File: src/rtl/argon_regfile_seq.sv
// Access sequencer for the Argon register file: reads rA and rB, hands the operands
// to execute, waits for the result with a timeout, and optionally writes it to rC.
module argon_regfile_seq #(
    parameter int TIMEOUT = 16
) (
    input  logic        i_Clk,
    input  logic        i_Reset_n,
    input  logic        i_req_valid,
    output logic        o_req_ready,
    input  logic [3:0]  i_rA,
    input  logic [3:0]  i_rB,
    input  logic [3:0]  i_rC,
    input  logic        i_wr_en,
    output logic [15:0] o_bus_data,
    output logic        o_bus_drive,
    input  logic [15:0] i_rf_data,
    output logic        o_rf_selectLatch,
    output logic        o_rf_outputA,
    output logic        o_rf_outputB,
    output logic        o_rf_latchC,
    output logic [15:0] o_opA,
    output logic [15:0] o_opB,
    output logic        o_exec_valid,
    input  logic        i_result_valid,
    input  logic [15:0] i_result,
    output logic        o_done,
    output logic        o_error
);

    localparam int CW = $clog2(TIMEOUT);

    typedef enum logic [2:0] {
        IDLE, SELECT, READ_A, READ_B, CAPT_B, EXEC, WRITE, DONE
    } state_e;

    state_e      state_q, state_d;
    logic [3:0]  ra_q, rb_q, rc_q;
    logic        wr_en_q;
    logic [15:0] opa_q, opb_q, result_q;
    logic [CW-1:0] cnt_q;
    logic        err_q;
    logic        timeout;

    assign timeout = (cnt_q == CW'(TIMEOUT - 1));

    // NOTE: sequential state uses non-blocking assignments so every register samples pre-edge values.
    always_ff @(posedge i_Clk or negedge i_Reset_n) begin
        if (!i_Reset_n) begin
            state_q <= IDLE;
        end else begin
            state_q <= state_d;
        end
    end

    always_comb begin
        state_d = state_q;
        unique case (state_q)
            IDLE:    if (i_req_valid) state_d = SELECT;
            SELECT:  state_d = READ_A;
            READ_A:  state_d = READ_B;
            READ_B:  state_d = CAPT_B;
            CAPT_B:  state_d = EXEC;
            EXEC: begin
                // A result arriving in the timeout cycle still wins.
                if (i_result_valid) state_d = wr_en_q ? WRITE : DONE;
                else if (timeout)   state_d = DONE;
            end
            WRITE:   state_d = DONE;
            DONE:    state_d = IDLE;
            default: state_d = IDLE;
        endcase
    end

    always_ff @(posedge i_Clk or negedge i_Reset_n) begin
        if (!i_Reset_n) begin
            ra_q     <= '0;
            rb_q     <= '0;
            rc_q     <= '0;
            wr_en_q  <= 1'b0;
            opa_q    <= '0;
            opb_q    <= '0;
            result_q <= '0;
            cnt_q    <= '0;
            err_q    <= 1'b0;
        end else begin
            unique case (state_q)
                IDLE: if (i_req_valid) begin
                    ra_q    <= i_rA;
                    rb_q    <= i_rB;
                    rc_q    <= i_rC;
                    wr_en_q <= i_wr_en;
                    err_q   <= 1'b0;
                end
                READ_B: opa_q <= i_rf_data;
                CAPT_B: begin
                    opb_q <= i_rf_data;
                    cnt_q <= '0;
                end
                EXEC: begin
                    cnt_q <= cnt_q + 1'b1;
                    if (i_result_valid) result_q <= i_result;
                    else if (timeout)   err_q    <= 1'b1;
                end
                default: ;
            endcase
        end
    end

    // NOTE: every output gets a default first so no latch is inferred for unlisted states.
    always_comb begin
        o_req_ready      = 1'b0;
        o_bus_drive      = 1'b0;
        o_bus_data       = '0;
        o_rf_selectLatch = 1'b0;
        o_rf_outputA     = 1'b0;
        o_rf_outputB     = 1'b0;
        o_rf_latchC      = 1'b0;
        o_exec_valid     = 1'b0;
        o_done           = 1'b0;
        o_error          = 1'b0;
        unique case (state_q)
            IDLE:   o_req_ready = 1'b1;
            SELECT: begin
                o_bus_drive      = 1'b1;
                o_bus_data       = {4'h0, rc_q, rb_q, ra_q};
                o_rf_selectLatch = 1'b1;
            end
            READ_A: o_rf_outputA = 1'b1;
            READ_B: o_rf_outputB = 1'b1;
            EXEC:   o_exec_valid = 1'b1;
            WRITE: begin
                o_bus_drive = 1'b1;
                o_bus_data  = result_q;
                o_rf_latchC = 1'b1;
            end
            DONE: begin
                o_done  = 1'b1;
                o_error = err_q;
            end
            default: ;
        endcase
    end

    assign o_opA = opa_q;
    assign o_opB = opb_q;

endmodule
File: config.mk
export PLATFORM = asap7
export DESIGN_NAME = argon_regfile_seq
export DESIGN_NICKNAME = d
export VERILOG_FILES = /design/src/rtl/argon_regfile_seq.sv
export SDC_FILE = /design/constraint.sdc
export NUM_CORES = 1
export LEC_CHECK = 0
export ABC_AREA = 1
export BUFFER_PORTS_ARGS = -buffer_cell BUFx4_ASAP7_75t_R
export CORE_UTILIZATION = 55
export CORNER = WC
export CTS_BUF_LIST = BUFx2_ASAP7_75t_R BUFx4_ASAP7_75t_R BUFx8_ASAP7_75t_R
export CTS_CLUSTER_SIZE = 30
export DETAILED_ROUTE_END_ITERATION = 6
export PLACE_DENSITY = 0.88
export REMOVE_ABC_BUFFERS = 1
export SLEW_MARGIN = 10
export SYNTH_ARGS = -nofsm -noshare
export SYNTH_HDL_FRONTEND = slang
export SYNTH_SLANG_ARGS = --single-unit
File: constraint.sdc
# times in ps, capacitances in fF
create_clock -name i_Clk -period 410 [get_ports i_Clk]
set_input_delay 41 -clock i_Clk [delete_from_list [all_inputs] [get_ports i_Clk]]
set_output_delay 41 -clock i_Clk [all_outputs]
set_load 2 [all_outputs]
==> results of run 1 <==
[cells by family (layout without fill, tap and decap cells)]
logic type	after synthesis	in the layout	share of synthesized area
buffers and inverters	105	335	0.1130
AND/OR/NAND/NOR	97	97	0.1881
other	1	69	0.0008734
AO/OA/AOI/OAI	82	82	0.1758
flip-flops	69	69	0.5223
[critical path: cells and delay by family, from the launching register on]
family          cells  cell delay, ps
compound gates      1              44
flops               1             126
simple gates        1              40
buf+inv             3             103
[per-layer routing]
metal,up-vias,share of wire
M7,-,0
M6,0,0
M5,0,0.024
M4,46,0.13
M3,397,0.53
M2,2282,0.31
M1,1596,-
[power breakdown]
part / internal [mW] / switching (mW) / total [mW] / leakage (nW)
registers: 0.256 / 0.0405 / 0.297 / 162
logic: 0.286 / 0.253 / 0.539 / 729
clock network: 0.0307 / 0.0576 / 0.0883 / 19.4
[per-stage QoR]
stage	hold slack, ps	setup slack, ps	instances	utilization
2_1_floorplan	12.75	-125.6	404	-
3_5_place_dp	84.32	30.06	598	0.7339
5_1_grt	-1.576	-56.84	722	0.8625
3_3_place_gp	83.27	37.15	598	0.7339
6_report	-1.299	-42.97	722	0.8625
4_1_cts	0.1166	-37.90	694	0.8299
[cell usage in the layout, fill, tap and decap left out, types with 2 or more instances in the layout]
cell type / n
BUFx2: 108
BUFx3: 6
NAND2x1: 25
OAI21x1: 20
NOR2x1: 27
AO22x2: 12
INVx1: 84
NOR2x2: 8
BUFx4: 90
INVx5: 2
AO21x1: 33
AND3x1: 18
TIEHIx1: 69
BUFx6f: 34
BUFx4f: 2
INVx2: 2
AND2x2: 8
AOI21x1: 14
DFFASRHQNx1: 69
NAND2x2: 3
INVx3: 3
[flip-flops by register name, summed over array words and instances (netlist names)]
name      flops
state_q       3
o_opA        16
result_q     16
err_q         1
wr_en_q       1
rc_q          4
rb_q          4
ra_q          4
cnt_q         4
o_opB        16
[layout make-up]
cell class,count,share of cell area
clock inverter,5,0.005458
tie,69,0.03896
inverter,87,0.05007
timing repair buffer,232,0.2895
clock buffer,11,0.01167
sequential,69,0.3377
tap,70,0.02635
multi-input combinational,179,0.2404
[worst max-delay path by stage]
stage | endpoint | slack, ps
6_report | o_bus_data[9] | -43
2_1_floorplan | ra_q[3] | -126
3_3_place_gp | result_q[12] | 37
3_5_place_dp | rc_q[3] | 30
4_1_cts | o_bus_data[5] | -38
5_1_grt | o_bus_data[9] | -57
[repair_timing]
item | in CTS | in global routing
resized for setup | 59 | 30
setup endpoints to repair | 24 | 47
hold buffers | 66 | 19
cloned | 2 | 2
pin swaps | 14 | 6
endpoints found under the hold margin | 131 | 19
setup buffers | 13 | 7
==> impl_metrics.tcl, run 1 <==
set metrics [dict create \
    status "finished with violations" \
    failed_checks "negative hold slack, negative setup slack" \
    syn-cell-area_um2 50.08 \
    cts_tree "done" \
    clkSinkCount 69 \
    synthTopCellsByArea "DFFASRHQNx1, INVx1, AO21x1" \
    layout.nets 696 \
    fin_ws_ps -42.97 \
    timing.final.crit_share 1.105 \
    hold_viol 6 \
    hpwlAfterDp_um 762.9 \
    cts_buffer_depth 2 \
    async_flop_share 1.000 \
    worst_r2r_endpoint "rc_q[3]" \
    synth-seq-cells 69 \
    hp-class "in2async" \
    cp-start-kind "flip-flop" \
    wl_m3_um 680 \
    maxCapViolCount 0 \
    antenna_cells 0 \
    drc 0 \
    grtUsagem4 0.04335 \
    synthTopCellsByCount "INVx1, DFFASRHQNx1, AO21x1" \
    wirelength_m2_um 399 \
    grt_util_all_layers 0.1162 \
    die_h_um 11.54 \
    root_buffer "BUFx2" \
    place_area_um2 65.92 \
    reg2reg_slack_ps 7 \
    start_util 0.5576 \
    post_drt_wl_per_cell_um 1.777 \
    area_growth_pct 54.67 \
    worstPathCellList "BUFx6f > AND3x4 > BUFx6f > AO22x2 > BUFx6f" \
    use_m3 0.2468 \
    drtIter0Drc 109 \
    cts_max_level 3 \
    cpMostUsedCell "BUFx6f" \
    vias_per_cell 5.985 \
    die_area_um2 133.2 \
    grt_pass1_wl_mm 2.001 \
    m2_usage 0.2535 \
    slew_viol_final 0 \
    wl_mm 1.283 \
    num_rows 35 \
    cp_slowest_stage_delay_ps 126 \
    cts_made_buffers 9 \
    gp_congestion 0.5199 \
    m4_length_um 172 \
    vias 4321 \
    top_usage_layer "M2" \
    arrival_ps 412 \
    stdcell_area_um2 77.46 \
    worstReg2RegStart "state_q[0]" \
    io_pins 106 \
    overflow 0 \
    syn_avg_cell_area_um2 0.1415 \
    cpMaxStageDelayCell "DFFASRHQNx1" \
    fin_setup_tns_ps -777.8 \
    fmax_mhz 2208 \
    path_class "reg2out" \
    n_fill_cell 320 \
    whs_ps -1.299 \
    grt_pass1_vias 4059 \
    tightest_slew_ps 270.2 \
    numPortBuffers 105 \
    rsz0062_at_grt "true" \
    grt_start_max_net_pins 70 \
    cp-startpoint "state_q[2]" \
    multi_input_area_um2 18.62 \
    crit_fanout 7 \
    p_per_area_mw_per_mm2 11940 \
    cp-end-kind "output pin" \
    yosysTopAreaCellShare 0.5223 \
    yosys.cell_count.top_type "INVx1" \
    yosys_warnings 1 \
    dieWidth_um 11.54 \
    finalSetupViolations 25 \
    required_ps 369 \
    rr_worst_depth 9 \
    synth_flop_cell "DFFASRHQNx1" \
    total_power_mw 0.9247 \
    ir_worst_vdd_uv 4834 \
    period_minus_slack_ps 453.0 \
    ys_seq_area_frac 0.5223 \
    drive_gt1_frac 0.4417 \
    first_pass_iters 4 \
    syn_inst 354 \
    synth_top_cell_by_area "DFFASRHQNx1" \
    p_leak_nw 910.5 \
    synth_cell_type_count 26 \
    relSlewSlack 0.1556 \
    clk_latency_ps 97 \
    seq_area_um2 26.16 \
    core_um2 89.81 \
    path_clk_slew_ps 56 \
    fin_skew_ps 10.27 \
    ant_nets 0 \
]
Note: power is estimated with default switching activity, not from simulation.
==> inputs of run 2 (changes only) <==
--- a/config.mk
+++ b/config.mk
@@ -7,12 +7,11 @@
 export LEC_CHECK = 0
 export ABC_AREA = 1
 export BUFFER_PORTS_ARGS = -buffer_cell BUFx4_ASAP7_75t_R
-export CORE_UTILIZATION = 55
+export CORE_UTILIZATION = 54
 export CORNER = WC
-export CTS_BUF_LIST = BUFx2_ASAP7_75t_R BUFx4_ASAP7_75t_R BUFx8_ASAP7_75t_R
 export CTS_CLUSTER_SIZE = 30
 export DETAILED_ROUTE_END_ITERATION = 6
-export PLACE_DENSITY = 0.88
+export PLACE_DENSITY = 0.87
 export REMOVE_ABC_BUFFERS = 1
 export SLEW_MARGIN = 10
 export SYNTH_ARGS = -nofsm -noshare
==> run 2 against run 1 <==
Net effect:
- combinational power fell by 3%
- final cell count fell by 2.1%
- setup slack got worse by 2.6 ps
- global-route usage fell by 0.37 points
- non-clock buffer count fell by 17
- utilization fell by 1.3 points
- hold slack improved by 6.7 ps
- register-to-register slack got worse by 2 ps
- power fell by 0.78%
- the flow finishes with violations (negative setup slack)
- flip-flop and latch count did not move
==> impl_metrics.tcl, run 2 (synthesis results as in run 1) <==
set metrics [dict create \
    slew_viol_final 0 \
    hpwlAfterDp_um 738.9 \
    p_per_area_mw_per_mm2 11960 \
    path_class "reg2out" \
    clk_latency_ps 94 \
    num_rows 35 \
    vias_per_cell 5.880 \
    final_common_cell "BUFx2" \
    worstReg2RegStart "state_q[1]" \
    grt_start_max_net_pins 70 \
    cts_made_buffers 9 \
    clkSinkCount 69 \
    antenna_cells 0 \
    root_buffer "BUFx2" \
    vias 4157 \
    grt_pass1_wl_mm 1.945 \
    ant_nets 0 \
    fin_skew_ps 8.568 \
    hold_viol 0 \
    rsz0062_at_grt "true" \
    timing.final.crit_share 1.111 \
    path_clk_slew_ps 50 \
    stdcell_area_um2 76.72 \
    required_ps 369 \
    overflow 0 \
    grt_util_all_layers 0.1126 \
    arrival_ps 415 \
    first_pass_iters 4 \
    failed_checks "negative setup slack" \
    n_fill_cell 349 \
    core_um2 90.32 \
    drive_gt1_frac 0.4286 \
    worst_r2r_endpoint "rc_q[2]" \
    hold_path_depth 4 \
    die_h_um 11.63 \
    io_pins 106 \
    m4_length_um 162 \
    cp-start-kind "flip-flop" \
    hold_path.startpoint "i_result[1]" \
    crit_fanout 5 \
    die_area_um2 135.3 \
    start_util 0.5545 \
    drtIter0Drc 54 \
    multi_input_area_um2 19.30 \
    gp_congestion 0.5618 \
    cts_tree "done" \
    reg2reg_slack_ps 5 \
    fin_ws_ps -45.61 \
    cp-end-kind "output pin" \
    min_to "result_q[1]" \
    dieWidth_um 11.63 \
    cts_buffer_depth 2 \
    wl_mm 1.249 \
    finalSetupViolations 21 \
    status "finished with violations" \
    wirelength_m2_um 386 \
    seq_area_um2 26.16 \
    post_drt_wl_per_cell_um 1.767 \
    hp-class "in2reg" \
    wl_m3_um 666 \
    grt_pass1_vias 4011 \
    layout.nets 681 \
    p_leak_nw 901.9 \
    ir_worst_vdd_uv 4571 \
    place_area_um2 65.35 \
    numPortBuffers 105 \
    cts_max_level 3 \
    fmax_mhz 2195 \
    rr_worst_depth 7 \
    maxCapViolCount 0 \
    relSlewSlack 0.2638 \
    tightest_slew_ps 235.6 \
    period_minus_slack_ps 455.6 \
    final_cell_mix "BUFx2, BUFx4, INVx1" \
    area_growth_pct 53.19 \
    total_power_mw 0.9175 \
    drc 0 \
]
[run 2: cell count changes in the layout (fill, tap and decap cells not counted), moves of 3 or more]
cell and change:
BUFx4 -5, BUFx6f -3, AND2x2 -4, BUFx2 -7, AND2x4 +5
[run 2: critical path, cell delays in order (launching register included)]
cell	delay (ps)
DFFASRHQNx1	106
BUFx3	41
BUFx6f	27
AND3x4	43
BUFx6f	33
AO22x2	42
BUFx6f	28
[run 2: where the power goes]
part / switching (mW) / internal [mW] / leakage [nW]
Sequential: 0.0403 / 0.256 / 162
Combinational: 0.250 / 0.272 / 715
Clock: 0.0528 / 0.0450 / 24.6
[run 2: what timing repair did]
action / in CTS / in global routing
gates resized for setup: 72 / 11
pin swaps: 14 / 7
hold buffers: 62 / 13
endpoints found under the setup margin: 24 / 53
hold endpoints to repair: 111 / 13
setup buffers: 13 / 4
cloned: 6 / 0
[run 2: area by class of cell]
class,count,share of cell area
Timing Repair Buffer,215,0.2708
Clock buffer,14,0.01805
Clock inverter,2,0.002090
Tie cell,69,0.03934
Inverter,87,0.05055
Sequential cell,69,0.3409
Multi-Input combinational cell,181,0.2516
Tap cell,70,0.02661
[run 2: how the worst max path moves through the flow]
stage,start,end,slack (ps),depth (start not counted)
after floorplan,state_q[0],ra_q[3],-126,5
after global placement,state_q[0],o_bus_drive,0.5,5
after detailed placement,state_q[0],o_bus_drive,-7,5
after CTS,state_q[0],o_bus_data[6],-42,6
after global routing,state_q[0],o_bus_data[6],-60,6
final,state_q[0],o_bus_data[6],-46,6
[run 2: per-stage QoR]
step	setup TNS [ps]	worst slack [ps]	hold slack, ps	cells	util
6_report	-719.0	-45.61	5.434	707	0.8494
2_1_floorplan	-5970	-125.6	12.75	404	-
3_3_place_gp	0	0.5496	83.87	593	0.7235
5_1_grt	-1065	-60.01	-0.8800	707	0.8494
4_1_cts	-736.0	-41.52	0.4440	690	0.8303
3_5_place_dp	-75.03	-7.198	83.74	593	0.7235
[run 2: per-layer routing]
layer | global-route usage | part of all wire
M2 | 0.2334 | 0.31
M3 | 0.2448 | 0.53
M4 | 0.03902 | 0.13
M5 | 0.03183 | 0.027
M6 | 0 | 0
M7 | 0 | 0
==> inputs of run 3 (changes only) <==
--- a/config.mk
+++ b/config.mk
@@ -7,6 +7,7 @@
 export LEC_CHECK = 0
 export ABC_AREA = 1
 export BUFFER_PORTS_ARGS = -buffer_cell BUFx4_ASAP7_75t_R
+export CORE_ASPECT_RATIO = 1.75
 export CORE_UTILIZATION = 54
 export CORNER = WC
 export CTS_CLUSTER_SIZE = 30
==> run 3 against run 2 <==
Net effect:
- combinational power is 2% lower
- sequential share of layout area is 0.77 points higher
- the run still ends with negative setup slack unresolved
- largest power group unchanged
- critical endpoint is now o_bus_data[2]
- critical path depth stayed put
- final area is 2.2% lower
- via count is 3.3% lower
- setup slack better by 34 ps
- hold slack worse by 1.6 ps
- routed wire length is 1.3% lower
- utilization is 1.5 points lower
- sequential power hardly changed
- largest cell class unchanged
- clock power is 15% higher
- final cell count is 0.85% lower
==> impl_metrics.tcl, run 3 (synthesis results as in run 1) <==
set metrics [dict create \
    place_area_um2 66.03 \
    vias_per_cell 5.735 \
    die_h_um 14.74 \
    antenna_cells 0 \
    rsz0062_at_grt "true" \
    worstReg2RegStart "state_q[1]" \
    ant_nets 0 \
    cts_max_level 3 \
    status "finished with violations" \
    wl_mm 1.233 \
    p_per_area_mw_per_mm2 12280 \
    num_rows 46 \
    m4_length_um 137 \
    start_util 0.5573 \
    vias 4020 \
    wl_m3_um 664 \
    tightest_slew_ps 282.5 \
    area_growth_pct 49.81 \
    clk_latency_ps 91 \
    fin_ws_ps -12.08 \
    drtIter0Drc 74 \
    grt_pass1_wl_mm 1.862 \
    cts_made_buffers 9 \
    arrival_ps 381 \
    drc 0 \
    final_cell_mix "BUFx4, INVx1, DFFASRHQNx1, TIEHIx1, BUFx2" \
    maxCapViolCount 0 \
    total_power_mw 0.9213 \
    failed_checks "negative setup slack" \
    crit_fanout 5 \
    required_ps 369 \
    place_ws_ps 27.12 \
    dieWidth_um 9.279 \
    hpwlAfterDp_um 763.5 \
    p_leak_nw 859.9 \
    rr_worst_depth 8 \
    fmax_mhz 2369 \
    die_area_um2 136.8 \
    ir_worst_vdd_uv 3968 \
    stdcell_area_um2 75.03 \
    cts_buffer_depth 2 \
    post_drt_wl_per_cell_um 1.759 \
    path_class "reg2out" \
    hold_viol 0 \
    first_pass_iters 4 \
    worst_r2r_endpoint "rc_q[1]" \
    grt_start_max_net_pins 70 \
    path_clk_slew_ps 34 \
    overflow 0 \
    cp-start-kind "flip-flop" \
    hp-class "in2async" \
    reg2reg_slack_ps 4 \
    clkSinkCount 69 \
    drive_gt1_frac 0.4023 \
    final_common_cell "BUFx4" \
    finalSetupViolations 18 \
    numPortBuffers 105 \
    layout.nets 653 \
    io_pins 106 \
    gp_congestion 0.5589 \
    grt_pass1_vias 3851 \
    period_minus_slack_ps 422.1 \
    cts_tree "done" \
    relSlewSlack 0.1173 \
    cp-startpoint "state_q[2]" \
    root_buffer "BUFx4" \
    core_um2 89.87 \
    timing.final.crit_share 1.029 \
    wirelength_m2_um 378 \
    slew_viol_final 0 \
    endpoint "o_bus_data[2]" \
    fin_skew_ps 5.168 \
    cp-end-kind "output pin" \
    grt_util_all_layers 0.1071 \
]
## run 3: cell count changes in the layout (fill, tap and decap cells not counted), moves of 2 or more
cell	before	now
BUFx2	101	66
BUFx6f	31	24
AND2x2	4	8
BUFx3	6	4
BUFx4	85	95
BUFx4f	2	6
AND2x4	5	1
## run 3: timing repair
| item | CTS | global route |
|---|---|---|
| setup buffers | 9 | 10 |
| gates resized for setup | 19 | 54 |
| endpoints found under the setup margin | 24 | 28 |
| pin swaps | 5 | 15 |
| endpoints found under the hold margin | 49 | 0 |
| cloned | 2 | 3 |
| hold buffers | 47 | 0 |
## run 3: cell type report
type	instances	area [um^2]
clock buffer	12	1.473
clock inverter	4	0.3499
fill	351	14.84
inverter	87	3.878
multi-input combinational	181	19.07
sequential	69	26.16
tap	92	2.683
tie	69	3.018
timing repair buffer	187	18.40
## run 3: metrics by stage
step	cells	utilization	hold slack (ps)	TNS (ps)
floorplan	404	-	12.75	-5970
global placement	615	0.7348	83.37	0
finish	701	0.8348	3.854	-168.0
CTS	689	0.8099	6.897	-279.7
global route	701	0.8348	3.867	-443.6
detailed placement	615	0.7348	84.11	0
## run 3: worst min path at each step
stage / cells past startpoint / start / slack [ps] / endpoint
3_5_place_dp: 1 / rb_q[2] / 84 / rb_q[2]
5_1_grt: 4 / i_result[15] / 4 / result_q[15]
2_1_floorplan: 0 / i_Reset_n / 13 / cnt_q[0]
4_1_cts: 4 / i_req_valid / 7 / rb_q[3]
6_report: 2 / i_Reset_n / 4 / result_q[3]
3_3_place_gp: 1 / ra_q[0] / 83 / ra_q[0]
## run 3: critical path: stages, from the launching register on
cell         delay, ps
DFFASRHQNx1         90
BUFx3               41
INVx4               13
AND3x4              49
BUFx6f              32
AO22x2              36
BUFx6f              26
## run 3: per-layer routing
| metal | up-vias | part of all wire | GRT usage |
|---|---|---|---|
| M2 | 2152 | 0.31 | 0.2134 |
| M5 | 0 | 0.041 | 0.03963 |
| M4 | 54 | 0.11 | 0.04758 |
| M3 | 301 | 0.54 | 0.2238 |
| M7 | - | 0 | 0 |
| M6 | 0 | 0 | 0 |
| M1 | 1513 | - | - |
## run 3: where the power goes
part | leakage [nW] | switching (mW) | internal [mW]
clock | 31.4 | 0.0575 | 0.0556
combinational | 667 | 0.249 | 0.262
sequential | 162 | 0.0401 | 0.257
total | 860 | 0.346 | 0.574
